==> src/rtl/mem_wb_stage_buf.sv <==
// Elastic MEM->WB stage: head entry plus an optional skid entry (`define MEM_WB_SKID_EN),
// writeback data selected at capture, forwarding tap and saturating back-pressure counter.
module mem_wb_stage_buf #(
    parameter int DATA_W     = 32,
    parameter int REG_ADDR_W = 5,
    parameter int CNT_W      = 16
) (
    input  logic                  clk,
    input  logic                  reset,
    input  logic                  flush,
    input  logic                  in_valid,
    output logic                  in_ready,
    input  logic                  in_regwrite,
    input  logic                  in_memtoreg,
    input  logic [REG_ADDR_W-1:0] in_writereg,
    input  logic [DATA_W-1:0]     in_aluresult,
    input  logic [DATA_W-1:0]     in_readdata,
    output logic                  out_valid,
    input  logic                  out_ready,
    output logic                  out_regwrite,
    output logic                  out_memtoreg,
    output logic [REG_ADDR_W-1:0] out_writereg,
    output logic [DATA_W-1:0]     out_wbdata,
    output logic                  fwd_valid,
    output logic [REG_ADDR_W-1:0] fwd_reg,
    output logic [DATA_W-1:0]     fwd_data,
    output logic [CNT_W-1:0]      stall_cnt
);

    typedef enum logic [1:0] {
        ST_EMPTY = 2'd0,
        ST_ONE   = 2'd1,
        ST_TWO   = 2'd2
    } state_e;

    typedef struct packed {
        logic                  regwrite;
        logic                  memtoreg;
        logic [REG_ADDR_W-1:0] writereg;
        logic [DATA_W-1:0]     wbdata;
    } entry_t;

    state_e           state_q;
    entry_t           head_q;
`ifdef MEM_WB_SKID_EN
    entry_t           skid_q;
`endif
    logic [CNT_W-1:0] stall_cnt_q;
    entry_t           in_entry_d;
    logic             push;
    logic             pop;

    // Writeback mux lives on the capture side so WB sees a plain register.
    always_comb begin
        in_entry_d          = '0;
        in_entry_d.regwrite = in_regwrite;
        in_entry_d.memtoreg = in_memtoreg;
        in_entry_d.writereg = in_writereg;
        in_entry_d.wbdata   = in_memtoreg ? in_readdata : in_aluresult;
    end

    assign out_valid = (state_q != ST_EMPTY);

`ifdef MEM_WB_SKID_EN
    assign in_ready = !reset && (state_q != ST_TWO);
`else
    assign in_ready = !reset && (!out_valid || out_ready);
`endif

    assign push = in_valid && in_ready;
    assign pop  = out_valid && out_ready;

    always_ff @(posedge clk) begin
        if (reset) begin
            state_q     <= ST_EMPTY;
            head_q      <= '0;
`ifdef MEM_WB_SKID_EN
            skid_q      <= '0;
`endif
            stall_cnt_q <= '0;
        end else begin
            if (out_valid && !out_ready && (stall_cnt_q != {CNT_W{1'b1}}))
                stall_cnt_q <= stall_cnt_q + CNT_W'(1);

            // Flush empties the stage but leaves the data fields stale.
            if (flush) begin
                state_q <= ST_EMPTY;
            end else begin
                case (state_q)
                    ST_EMPTY: begin
                        if (push) begin
                            head_q  <= in_entry_d;
                            state_q <= ST_ONE;
                        end
                    end
                    ST_ONE: begin
                        if (push && pop) begin
                            head_q <= in_entry_d;
`ifdef MEM_WB_SKID_EN
                        end else if (push) begin
                            skid_q  <= in_entry_d;
                            state_q <= ST_TWO;
`endif
                        end else if (pop) begin
                            state_q <= ST_EMPTY;
                        end
                    end
`ifdef MEM_WB_SKID_EN
                    ST_TWO: begin
                        if (pop) begin
                            head_q  <= skid_q;
                            state_q <= ST_ONE;
                        end
                    end
`endif
                    default: state_q <= ST_EMPTY;
                endcase
            end
        end
    end

    assign out_regwrite = out_valid && head_q.regwrite;
    assign out_memtoreg = head_q.memtoreg;
    assign out_writereg = head_q.writereg;
    assign out_wbdata   = head_q.wbdata;

    assign fwd_valid = out_regwrite && (head_q.writereg != '0);
    assign fwd_reg   = head_q.writereg;
    assign fwd_data  = head_q.wbdata;

    assign stall_cnt = stall_cnt_q;

endmodule

==> config.mk <==
export PLATFORM = ihp-sg13g2
export DESIGN_NAME = mem_wb_stage_buf
export DESIGN_NICKNAME = d
export VERILOG_FILES = /design/src/rtl/mem_wb_stage_buf.sv
export SDC_FILE = /design/constraint.sdc
export NUM_CORES = 1
export LEC_CHECK = 0
export BUFFER_PORTS_ARGS = -buffer_cell sg13g2_buf_4
export CAP_MARGIN = 30
export CORE_MARGIN = 35
export CORE_UTILIZATION = 40
export CTS_BUF_LIST = sg13g2_buf_4
export CTS_CLUSTER_SIZE = 6
export DETAILED_ROUTE_END_ITERATION = 6
export GPL_TIMING_DRIVEN = 0
export PLACE_DENSITY = 0.74
export SLEW_MARGIN = 30
export SYNTH_ARGS = -nofsm -noshare
export SYNTH_HDL_FRONTEND = slang
export SYNTH_SLANG_ARGS = --single-unit
==> constraint.sdc <==
create_clock -name clk -period 1.65 [get_ports clk]
set_clock_uncertainty 0.1 [all_clocks]
set_input_delay 0.0825 -clock clk [delete_from_list [all_inputs] [get_ports clk]]
set_output_delay 0.0825 -clock clk [all_outputs]
set_load 0.1 [all_outputs]
======== Word level (Yosys, flattened, before mapping) ========
Cells that the tools add are included.
Widths: inputs -> output; s select.
storage, ports and cells
  register bits after elaboration ......... 57
  bits of input ports ..................... 76
  output and inout port bits .............. 95
cells by class
  add/subtract/negate cells ............... 1
  equal/unequal tests ..................... 6
  multiplexer cells ....................... 8
  bitwise logic cells ..................... 1
  reductions and logical operators ........ 19
operators by type and width
  cell                   number
  $mux 39                2
  $pmux 39 s2            1
  $mux 32                1
  $add 16x1->16 const B  1
  $ne 16x16->1 const B   1
  $logic_and 1x1->1      8
  $ne 2x2->1 const B     4
  $mux 2                 3
  $reduce_bool 5->1      1
  $pmux 2 s2             1
  $reduce_and 4->1       1
  $reduce_bool 2->1      2
  $logic_not 1->1        3
  $reduce_and 3->1       1
  $eq 2x1->1 const B     1
  $logic_not 2->1        1
  $reduce_or 2->1        1
  $logic_or 1x1->1       1
  $not 1->1              1

======== Depth between registers and ports, before layout ========
Gate-level depths: netlist of run 1.
  word-level depth ........................ 8
  mapped depth ............................ 7
  gate-level depth less buffers ........... 4

======== Least setup slack after synthesis of run 1 ========
Ideal clock, no wire load.
  path type ............................... flip-flop to flip-flop
  from .................................... register stall_cnt_q[3], in the netlist stall_cnt[3]
  to ...................................... register stall_cnt_q[10], in the netlist stall_cnt[10]
  arrival time ............................ 1425 ps
  data required time ...................... 1428 ps
  slack ................................... 3 ps
  cell stages (with the launch flop) ...... 6
  path buffers ............................ 1
  path through ............................ dfrbpq_1 > nand4_1 > or4_1 > buf_2 > nor4_2 > mux2_1
between the ends
  word-level cells in the longest chain between the ends .. 2
  elaborated cells between the ends (all ways) .. 3
  those cells by class .................... add/sub (1); eq/ne (1); reduce/logical (1)
RTL lines
  element                                                                RTL line  source
  from (decl)                                                            48        logic [CNT_W-1:0] stall_cnt_q;
  from (signal assigned)                                                 83        stall_cnt_q <= stall_cnt_q + CNT_W'(1);
  parallel branches: the longest is 2 deep, another holds $add 16x1->16  -
Parallel ways; which one is timed is not known.
A chain may end at the register's enable or synchronous reset.

======== Worst setup path after layout of run 1 ========
  from .................................... register state_q[0]
  to ...................................... register head_q, in the netlist fwd_data[29]
between the ends
  word-level cells in the longest chain between the ends .. 8
  elaborated cells between the ends (all ways) .. 14
  those cells by class .................... eq/ne (3); mux (1); reduce/logical (10)
RTL lines
  element                     RTL line  source
  from (decl)                 43        state_e state_q;
  from (signal assigned)      75        state_q <= ST_EMPTY;
  from (signal assigned)      87        state_q <= ST_EMPTY;
  from (signal assigned)      93        state_q <= ST_ONE;
  $reduce_bool 2->1           62        assign out_valid = (state_q != ST_EMPTY);
  $logic_not 1->1             67        assign in_ready = !reset && (!out_valid || out_ready);
  $logic_or 1x1->1            67
  $logic_and 1x1->1           67
  $logic_and 1x1->1           70        assign push = in_valid && in_ready;
  $logic_and 1x1->1           97        if (push && pop) begin
  $ne 2x2->1 (no line)        -
  $reduce_and 4->1 (no line)  -
  to (signal assigned)        92        head_q <= in_entry_d;
  to (signal assigned)        98        head_q <= in_entry_d;
  to (decl)                   44        entry_t head_q;
Several ways; a longest one is shown, not always the timed one.

==> results of run 1 <==
-- logic make-up after synthesis --
logic type	after synthesis	share of synthesized area
buffers and inverters	104	0.126
AOI/OAI and AO/OA	17	0.0277
and+or+nand+nor	176	0.253
other	1	0.00123
DFF	56	0.466
muxes	41	0.127
-- final cells by class --
class	count	area, µm²	share of cell area
multi-input combinational	234	2400	0.262
timing repair buffer	196	2730	0.299
tie	56	406	0.0444
sequential	56	2740	0.300
buffer	95	695	0.0759
clock buffer	9	131	0.0143
inverter	9	49.0	0.00535
-- power groups by stage --
stage | Clock, mW | Sequential [mW] | Combinational (mW)
2_1_floorplan | 0 | 1.93 | 0.457
5_1_grt | 0.545 | 1.91 | 0.773
3_5_place_dp | 0 | 1.93 | 0.722
6_report | 0.484 | 1.91 | 0.734
4_1_cts | 0.503 | 1.90 | 0.738
3_3_place_gp | 0 | 1.93 | 0.707
-- worst max-delay path, delay by kind of cell (launching register included) --
| kind | cells | cell delay [ps] |
|---|---|---|
| buf+inv | 5 | 620 |
| simple gates | 4 | 400 |
| flops | 1 | 220 |
-- metrics by stage --
stage                     worst slack [ps]  hold slack (ps)  utilization  power (mW)
after floorplan                       2.74             88.3            -        2.39
after global placement                 262              153        0.617        2.64
after detailed placement              75.2              159        0.626        2.65
after CTS                             54.0             16.1        0.646        3.15
after global routing                  31.7             7.41        0.646        3.22
final                                  178             32.7        0.646        3.12
-- worst min path at each step --
stage,start,to,cells past startpoint
2_1_floorplan,in_writereg[0],fwd_reg[0]$_SDFFE_PP0P_,2
3_3_place_gp,in_writereg[3],fwd_reg[3]$_SDFFE_PP0P_,3
3_5_place_dp,in_regwrite,head_q[38]$_SDFFE_PP0P_,3
4_1_cts,in_readdata[3],fwd_data[3]$_SDFFE_PP0P_,4
5_1_grt,in_readdata[31],fwd_data[31]$_SDFFE_PP0P_,4
6_report,in_readdata[4],fwd_data[4]$_SDFFE_PP0P_,4
-- routing by layer --
layer	vias up	GRT usage
Metal1	1740	-
Metal5	-	0
Metal3	38	0.0997
Metal4	0	0.000119
Metal2	1407	0.172
-- timing repair --
action,CTS,global route
hold endpoints to repair,7,0
setup endpoints to repair,0,8
hold buffers,9,0
gates resized for setup,0,2
-- synth_stat cells (all sizes together) --
cell	instances
and4	1
a21oi	15
inv	9
tiehi	1
dfrbpq	56
or4	1
nor3	43
nand3	4
a221oi	1
buf	95
nor2b	6
mux2	41
nor4	5
nor2	83
nand2	21
and2	5
nand4	5
nand2b	2
a21o	1
==> summary.txt, run 1 <==
status: complete, no violations
Power Dens Cells: 341 nW/µm²
fin crit share: 0.892
Post-CTS Setup Bufs: 0
Vias: 3185
RSZ-0062 raised after global routing: false
H-tree levels: 3
cell count after synthesis: 395
sw frac: 0.243
Routed Metal3 length: 7810 µm
top cell type's share of synthesized area: 0.466
Yosys reg bits: 56
number of global-route vias before repair: 3376
Worst EP arrival: 1470 ps
Syn Std Cell Area: 5890 µm²
max reg flops: 32
Slowest cell on crit path: dfrbpq_1
Num CTS Buffers: 9
largest net degree at the start of global routing: 9
leading cell type in the layout, fill and taps excluded: buf_4
Metal4 wirelength from detailed routing: 258 µm
synth unique cells: 23
Max Clock Freq: 0.679 GHz
antenna viol nets, final: 0
startpoint types: flop
final worst path period need: 1470 ps
max-fanout violation count: 0
leak pwr: 382 nW
Routed WL: 18400 µm
number of DRC markers in iteration 0: 93
final RePlAce weighted congestion: 0.583
Worst setup EP type: flop
DP Area: 8870 µm²
most frequent cells in the layout: buf_4, buf_1, nor2_1, dfrbpq_1, tiehi
worst IR drop on VDD: 0.00654 V
Slew @ Worst Pin: 404 ps
Slew HR: 0.839
Worst path max stage delay: 220 ps
Reg2Reg Setup Slack: 180 ps
post-route cell area: 9160 µm²
CTS root buffer: buf_4
final setup violation count: 0
die area: 36600 µm²
endpoints failing hold: 0
Avg WL per Cell: 28.1 µm
Core Area: 14200 µm²
nets: 733
total iterations of the first detailed-routing run: 4
Ports: 171
DIE HEIGHT: 191 µm
clock latency on the worst-skew pair: 230 ps
CTS tree: done
CP cell instances: nand2b_1 -> nand3_1 -> buf_1 -> buf_2 -> buf_2 -> buf_1 -> buf_2 -> nor2_1 -> nor3_1
fin. max-slew vios: 0
worst setup path start: state_q[0]$_SDFFE_PP0P_
total global-route track usage: 0.0661
CTS clk-pin slew, worst paths: 50 ps
clock share of power: 0.155
Seq/Total Area, Yosys: 0.466
CTS Buffer Depth: 2
Worst Reg-to-Reg Cells: 9
hold crit path type: in2reg
Comb pwr share: 0.235
setup TNS: 0 ps
kind of critical path: reg2reg
DP HPWL: 15800 µm
reg2reg start: state_q[0]$_SDFFE_PP0P_
P&R area growth vs syn: 55.4%
FP Rows: 31
Fill cells: 735
most frequent CP cell: buf_2
# diodes: 0
first-pass GRT wire length: 26500 µm
top area cells in the synthesized netlist: dfrbpq_1, mux2_1, buf_1, nor2_1, nor3_1
Max-Cap Viols: 0
TAP cells: 0
PortBufs: 169
crit-path max FO: 8
Metal2 Wirelength: 10300 µm
grt ovf: 0
P_sw: 0.760 mW
vias per cell: 4.86
Synth Area per Inst: 14.9 µm²
Starting Density: 0.416
reg2reg end: fwd_data[29]$_SDFFE_PP0P_
share of cells above drive strength 1: 0.289
DR top layer: Metal4
Ys Warns: 1
Non-Filler Instances: 655
Critical Path Sink: fwd_data[29]$_SDFFE_PP0P_
Int Power: 2.36 mW
DRC viols: 0
area leader, netlist: dfrbpq_1
initial antenna violation count: 0
CP required: 1650 ps
Seq pwr share: 0.610
Num Clock Sinks: 56
placed insts: 637
die width: 191 µm
(Power assumes the default switching activity.)
==> inputs of run 2 (changes only) <==
--- a/config.mk
+++ b/config.mk
@@ -8,12 +8,12 @@
 export BUFFER_PORTS_ARGS = -buffer_cell sg13g2_buf_4
 export CAP_MARGIN = 30
 export CORE_MARGIN = 35
-export CORE_UTILIZATION = 40
+export CORE_UTILIZATION = 50
 export CTS_BUF_LIST = sg13g2_buf_4
 export CTS_CLUSTER_SIZE = 6
 export DETAILED_ROUTE_END_ITERATION = 6
 export GPL_TIMING_DRIVEN = 0
-export PLACE_DENSITY = 0.74
+export PLACE_DENSITY = 0.89
 export SLEW_MARGIN = 30
 export SYNTH_ARGS = -nofsm -noshare
 export SYNTH_HDL_FRONTEND = slang
==> summary.txt, run 2 (synthesis gave the netlist of run 1 again) <==
Buffers & Inverters on Critical Path: 4 (was 5)
Post-CTS Setup Bufs: 0 (unchanged)
CTS tree: done (unchanged)
Top delay family on crit path: simple AND/OR/NAND/NOR gates (was buffers and inverters)
Hold Path Cell Cnt: 4 (unchanged)
Worst EP arrival: 1480 ps (was 1470 ps)
leading cell type in the layout, fill and taps excluded: buf_4 (unchanged)
DIE HEIGHT: 179 µm (was 191 µm)
Power Dens Cells: 341 nW/µm² (about the same)
PortBufs: 169 (unchanged)
CP required: 1640 ps (was 1650 ps)
final setup violation count: 0 (unchanged)
DP HPWL: 16300 µm (was 15800 µm)
Worst setup EP type: flop (unchanged)
Avg WL per Cell: 28.8 µm (was 28.1 µm)
fin crit share: 0.903 (was 0.892)
Ports: 171 (unchanged)
startpoint types: flop (unchanged)
DRC viols: 0 (unchanged)
Slew @ Worst Pin: 400 ps (was 404 ps)
Routed WL: 18800 µm (was 18400 µm)
antenna viol nets, final: 0 (unchanged)
Slowest cell on crit path: dfrbpq_1 (unchanged)
CP cell instances: nor2b_1 -> nor4_2 -> buf_2 -> buf_2 -> buf_2 -> buf_2 -> nor2_1 -> nor3_1 (was nand2b_1 -> nand3_1 -> buf_1 -> buf_2 -> buf_2 -> buf_1 -> buf_2 -> nor2_1 -> nor3_1)
die area: 31900 µm² (was 36600 µm²)
first-pass GRT wire length: 27100 µm (was 26500 µm)
max reg flops: 32 (unchanged)
total iterations of the first detailed-routing run: 4 (unchanged)
die width: 179 µm (was 191 µm)
max-fanout violation count: 0 (unchanged)
Max Clock Freq: 0.671 GHz (was 0.679 GHz)
TAP cells: 0 (unchanged)
total global-route track usage: 0.0789 (was 0.0661)
Core Area: 11100 µm² (was 14200 µm²)
setup TNS: 0 ps (unchanged)
Final Core Density: 0.828 (was 0.646)
Max-Cap Viols: 0 (unchanged)
Slew HR: 0.840 (was 0.839)
Reg2Reg Setup Slack: 160 ps (was 180 ps)
most frequent cells in the layout: buf_4, buf_1, nor2_1, dfrbpq_1, tiehi (unchanged)
crit-path max FO: 8 (unchanged)
endpoints failing hold: 0 (unchanged)
Vias: 3289 (was 3185)
Worst path max stage delay: 210 ps (was 220 ps)
reg2reg start: state_q[0]$_SDFFE_PP0P_ (unchanged)
CTS Buffer Depth: 2 (unchanged)
leak pwr: 194 nW (was 382 nW)
initial antenna violation count: 0 (unchanged)
worst IR drop on VDD: 0.00557 V (was 0.00654 V)
status: complete, no violations (unchanged)
reg2reg end: fwd_data[26]$_SDFFE_PP0P_ (was fwd_data[29]$_SDFFE_PP0P_)
HP Start: in_aluresult[27] (was in_readdata[4])
hold crit path type: in2reg (unchanged)
final worst path period need: 1490 ps (was 1470 ps)
Num CTS Buffers: 9 (unchanged)
clock latency on the worst-skew pair: 230 ps (about the same)
nets: 733 (unchanged)
hold endpoint: fwd_data[27]$_SDFFE_PP0P_ (was fwd_data[4]$_SDFFE_PP0P_)
share of cells above drive strength 1: 0.293 (was 0.289)
CTS root buffer: buf_4 (unchanged)
RSZ-0062 raised after global routing: false (unchanged)
grt ovf: 0 (unchanged)
Num Clock Sinks: 56 (unchanged)
most frequent CP cell: buf_2 (unchanged)
Starting Density: 0.532 (was 0.416)
number of DRC markers in iteration 0: 177 (was 93)
final RePlAce weighted congestion: 0.618 (was 0.583)
FP Rows: 27 (was 31)
largest net degree at the start of global routing: 9 (unchanged)
kind of critical path: reg2reg (unchanged)
P&R area growth vs syn: 55.6% (was 55.4%)
number of global-route vias before repair: 3379 (was 3376)
H-tree levels: 3 (unchanged)
fin. max-slew vios: 0 (unchanged)
vias per cell: 5.02 (was 4.86)
Worst Reg-to-Reg Cells: 8 (was 9)
CTS clk-pin slew, worst paths: 50 ps (about the same)
# diodes: 0 (unchanged)
-- run 2: cell count changes in the layout (fill, tap and decap cells not counted) --
cell and change:
nand2b_2 +1, nand2b_1 -1, buf_2 +2, buf_1 -2
-- run 2: how the worst max path moves through the flow --
stage / start / endpoint / slack (ps) / cells after the start
after floorplan: stall_cnt[3]$_SDFFE_PP0P_ / stall_cnt[10]$_SDFFE_PP0P_ / 3 / 5
after global placement: stall_cnt[3]$_SDFFE_PP0P_ / stall_cnt[11]$_SDFFE_PP0P_ / 300 / 5
after detailed placement: state_q[0]$_SDFFE_PP0P_ / fwd_data[26]$_SDFFE_PP0P_ / 50 / 8
after CTS: state_q[0]$_SDFFE_PP0P_ / fwd_data[26]$_SDFFE_PP0P_ / 20 / 8
after global routing: state_q[0]$_SDFFE_PP0P_ / fwd_data[26]$_SDFFE_PP0P_ / 4 / 8
final: state_q[0]$_SDFFE_PP0P_ / fwd_data[26]$_SDFFE_PP0P_ / 160 / 8
-- run 2: where the power goes --
| part | switching, mW | total (mW) | internal, mW |
|---|---|---|---|
| sequential | 0.0216 | 1.91 | 1.88 |
| combinational | 0.464 | 0.742 | 0.278 |
| clock | 0.279 | 0.481 | 0.201 |
-- run 2: repair_timing --
item / CTS / global route
endpoints found under the hold margin: 7 / 0
hold buffers: 9 / 0
resized for setup: 0 / 5
setup endpoints to repair: 0 / 11
-- run 2: area by class of cell --
| type | instances | area (µm²) |
|---|---|---|
| Sequential cell | 56 | 2740 |
| Clock buffer | 9 | 131 |
| Buffer | 95 | 697 |
| Timing Repair Buffer | 196 | 2740 |
| Multi-Input combinational cell | 234 | 2400 |
| Fill cell | 463 | 1910 |
| Tie cell | 56 | 406 |
| Inverter | 9 | 49.0 |
-- run 2: metrics by stage --
step           setup slack [ps]  hold WS [ps]  cell area, µm²  power, mW  instances
2_1_floorplan              2.74          88.3            6290       2.39        450
3_3_place_gp                300           153            8740       2.63        619
5_1_grt                    3.70          15.8            9160       3.22        655
3_5_place_dp               48.2           161            8870       2.66        637
4_1_cts                    24.4          18.7            9150       3.14        655
6_report                    160          26.2            9160       3.13        655
-- run 2: worst reg2reg max path, delay by kind of cell (launching register included) --
family                 cells  stage delay [ps]
buffers and inverters      4              500
DFF                        1              210
and+or+nand+nor            4              540
-- run 2: routing by layer --
| metal | routed length, µm | track usage | vias to the layer above |
|---|---|---|---|
| Metal5 | 9 | 0 | - |
| Metal4 | 190 | 0 | 5 |
| Metal3 | 8450 | 0.124 | 58 |
| Metal2 | 10200 | 0.199 | 1482 |
| Metal1 | - | - | 1744 |
==> inputs of run 3 (changes only) <==
--- a/config.mk
+++ b/config.mk
@@ -5,15 +5,16 @@
 export SDC_FILE = /design/constraint.sdc
 export NUM_CORES = 1
 export LEC_CHECK = 0
+export ABC_AREA = 1
 export BUFFER_PORTS_ARGS = -buffer_cell sg13g2_buf_4
 export CAP_MARGIN = 30
-export CORE_MARGIN = 35
-export CORE_UTILIZATION = 50
+export CORE_MARGIN = 20
+export CORE_UTILIZATION = 49
 export CTS_BUF_LIST = sg13g2_buf_4
 export CTS_CLUSTER_SIZE = 6
 export DETAILED_ROUTE_END_ITERATION = 6
 export GPL_TIMING_DRIVEN = 0
-export PLACE_DENSITY = 0.89
+export PLACE_DENSITY = 0.88
 export SLEW_MARGIN = 30
 export SYNTH_ARGS = -nofsm -noshare
 export SYNTH_HDL_FRONTEND = slang
==> summary.txt, run 3 <==
Avg WL per Cell: 29.5 µm (was 28.8 µm)
area leader, netlist: dfrbpq_1 (unchanged)
initial antenna violation count: 0 (unchanged)
endpoints failing hold: 0 (unchanged)
count leader, synth: buf_1 (unchanged)
nets: 844 (was 733)
share of cells above drive strength 1: 0.295 (was 0.293)
H-tree levels: 3 (unchanged)
number of global-route vias before repair: 4343 (was 3379)
Worst setup EP type: flop (unchanged)
Slew @ Worst Pin: 234 ps (was 400 ps)
Ports: 171 (unchanged)
final RePlAce weighted congestion: 0.623 (was 0.618)
CTS Buffer Depth: 2 (unchanged)
first-pass GRT wire length: 33600 µm (was 27100 µm)
total iterations of the first detailed-routing run: 4 (unchanged)
worst IR drop on VDD: 0.00393 V (was 0.00557 V)
cell count after synthesis: 410 (was 395)
Storage cell area: 2760 µm² (was 2740 µm²)
antenna viol nets, final: 0 (unchanged)
status: complete, but fails checks (was complete, no violations)
CTS root buffer: buf_4 (unchanged)
Top delay family on crit path: simple AND/OR/NAND/NOR gates (unchanged)
Power Dens Cells: 321 nW/µm² (was 341 nW/µm²)
CP cell instances: nand2_2 -> nor3_2 -> nand4_1 -> nor3_2 -> nand4_1 -> nor3_2 -> nand3_1 -> buf_4 -> buf_16 -> buf_16 -> buf_16 -> nand3_1 -> nand2_2 -> nor2_2 (was nor2b_1 -> nor4_2 -> buf_2 -> buf_2 -> buf_2 -> buf_2 -> nor2_1 -> nor3_1)
RSZ-0062 raised after global routing: true (was false)
CTS clk-pin slew, worst paths: 60 ps (was 50 ps)
leading cell type in the layout, fill and taps excluded: buf_4 (unchanged)
largest net degree at the start of global routing: 9 (unchanged)
setup TNS: -850 ps (was 0 ps)
Buffers & Inverters on Critical Path: 4 (unchanged)
Worst path max stage delay: 200 ps (was 210 ps)
Metal2 Wirelength: 11800 µm (was 10200 µm)
post-route setup slack: -106 ps (was 160 ps)
P&R area growth vs syn: 81.3% (was 55.6%)
final setup violation count: 14 (was 0)
TAP cells: 0 (unchanged)
final worst path period need: 1760 ps (was 1490 ps)
max-fanout violation count: 0 (unchanged)
Starting Density: 0.504 (was 0.532)
Slew HR: 0.907 (was 0.840)
number of DRC markers in iteration 0: 448 (was 177)
Placement Setup Slack: -590 ps (was 48.2 ps)
DR top layer: Metal5 (unchanged)
Hold Slack: 5.26 ps (was 26.2 ps)
leak pwr: 190 nW (was 194 nW)
# diodes: 0 (unchanged)
Fill cells: 296 (was 463)
DRC viols: 0 (unchanged)
total global-route track usage: 0.140 (was 0.0789)
fin crit share: 1.06 (was 0.903)
Synth Area per Inst: 14.1 µm² (was 14.9 µm²)
Ys Warns: 1 (unchanged)
CP required: 1680 ps (was 1640 ps)
Routed Metal3 length: 9220 µm (was 8450 µm)
hold crit path type: in2reg (unchanged)
placed insts: 657 (was 637)
most frequent cells in the layout: buf_4, buf_1, a21oi_1, dlygate4sd3_1, tiehi (was buf_4, buf_1, nor2_1, dfrbpq_1, tiehi)
Max Clock Freq: 0.569 GHz (was 0.671 GHz)
Routed WL: 22800 µm (was 18800 µm)
Yosys reg bits: 56 (unchanged)
failing checks: setup timing
Non-Filler Instances: 773 (was 655)
PortBufs: 168 (was 169)
Slowest cell on crit path: dfrbpq_2 (was dfrbpq_1)
Metal4 wirelength from detailed routing: 1740 µm (was 190 µm)
Syn Std Cell Area: 5780 µm² (was 5890 µm²)
crit-path max FO: 8 (unchanged)
top cell type's share of synthesized area: 0.474 (was 0.466)
CTS tree: done (unchanged)
Num Clock Sinks: 56 (unchanged)
Vias: 4352 (was 3289)
kind of critical path: reg2reg (unchanged)
multi-input logic area: 2170 µm² (was 2400 µm²)
Max-Cap Viols: 0 (unchanged)
Seq/Total Area, Yosys: 0.474 (was 0.466)
grt ovf: 0 (unchanged)
synth unique cells: 22 (was 23)
Core Area: 11500 µm² (was 11100 µm²)
DIE HEIGHT: 149 µm (was 179 µm)
Synth top cells by count: buf_1, a21oi_1, dfrbpq_1, o21ai_1, nor2b_1 (was buf_1, nor2_1, dfrbpq_1, nor3_1, mux2_1)
fin. max-slew vios: 0 (unchanged)
prevailing post-synth register cell: dfrbpq_1 (unchanged)
die width: 149 µm (was 179 µm)
FP Rows: 28 (was 27)
Worst EP arrival: 1790 ps (was 1480 ps)
top area cells in the synthesized netlist: dfrbpq_1, a21oi_1, buf_1, o21ai_1, nor2b_1 (was dfrbpq_1, mux2_1, buf_1, nor2_1, nor3_1)
Num CTS Buffers: 9 (unchanged)
die area: 22100 µm² (was 31900 µm²)
vias per cell: 5.63 (was 5.02)
max reg flops: 32 (unchanged)
DP HPWL: 13800 µm (was 16300 µm)
clock latency on the worst-skew pair: 250 ps (was 230 ps)
startpoint types: flop (unchanged)
## run 3: power by group
group	internal [mW]	switching, mW	total [mW]
Clock	0.215	0.335	0.550
Combinational	0.357	0.542	0.899
Sequential	1.89	0.0300	1.92
## run 3: repair_timing
| item | 4_1_cts | 5_1_grt |
|---|---|---|
| setup buffers | 56 | 6 |
| hold endpoints to repair | 40 | 0 |
| hold buffers | 65 | 0 |
| pin swaps | 17 | 20 |
| endpoints found under the setup margin | 32 | 32 |
| resized for setup | 16 | 18 |
## run 3: worst paths after layout
check,startpoint,to,slack (ps),cells after the start
worst max-delay path,stall_cnt[0]$_SDFFE_PP0P_,stall_cnt[9]$_SDFFE_PP0P_,-110,14
worst min register to register,stall_cnt[4]$_SDFFE_PP0P_,stall_cnt[4]$_SDFFE_PP0P_,220,2
worst max register to register,stall_cnt[0]$_SDFFE_PP0P_,stall_cnt[9]$_SDFFE_PP0P_,-110,14
worst min-delay path,in_aluresult[6],fwd_data[6]$_SDFFE_PP0P_,5,4
## run 3: worst min-delay path, cell delays in order
cell and delay [ps]:
buf_4 60, nor2b_1 80, a21oi_1 50, a21oi_1 60
## run 3: metrics by stage
stage	total power, mW	util	cell area [µm²]
after floorplan	2.42	-	6200
after CTS	3.30	0.911	10500
after detailed placement	2.69	0.767	8810
after global placement	2.66	0.752	8630
final	3.37	0.913	10500
after global routing	3.45	0.913	10500
## run 3: cells by family after synthesis
| group | synth area share |
|---|---|
| AOI/OAI and AO/OA | 0.195 |
| DFF | 0.474 |
| and+or+nand+nor | 0.156 |
| xor gates and xnor gates | 0.0151 |
| other | 0.00125 |
| buffers and inverters | 0.158 |
## run 3: layer usage
metal / global-route usage / vias up
Metal2: 0.386 / 2062
Metal4: 0.00933 / 6
Metal5: 0 / -
Metal3: 0.192 / 291
Metal1: - / 1993
## run 3: final cells by class
class,instances,share of cell area
plain buffers,99,0.0744
tie cells,56,0.0388
flip-flops and latches,56,0.263
clock inverters,7,0.00363
clock buffers,9,0.0125
multi-input cells,230,0.207
repair buffers,292,0.388
inverters,24,0.0135
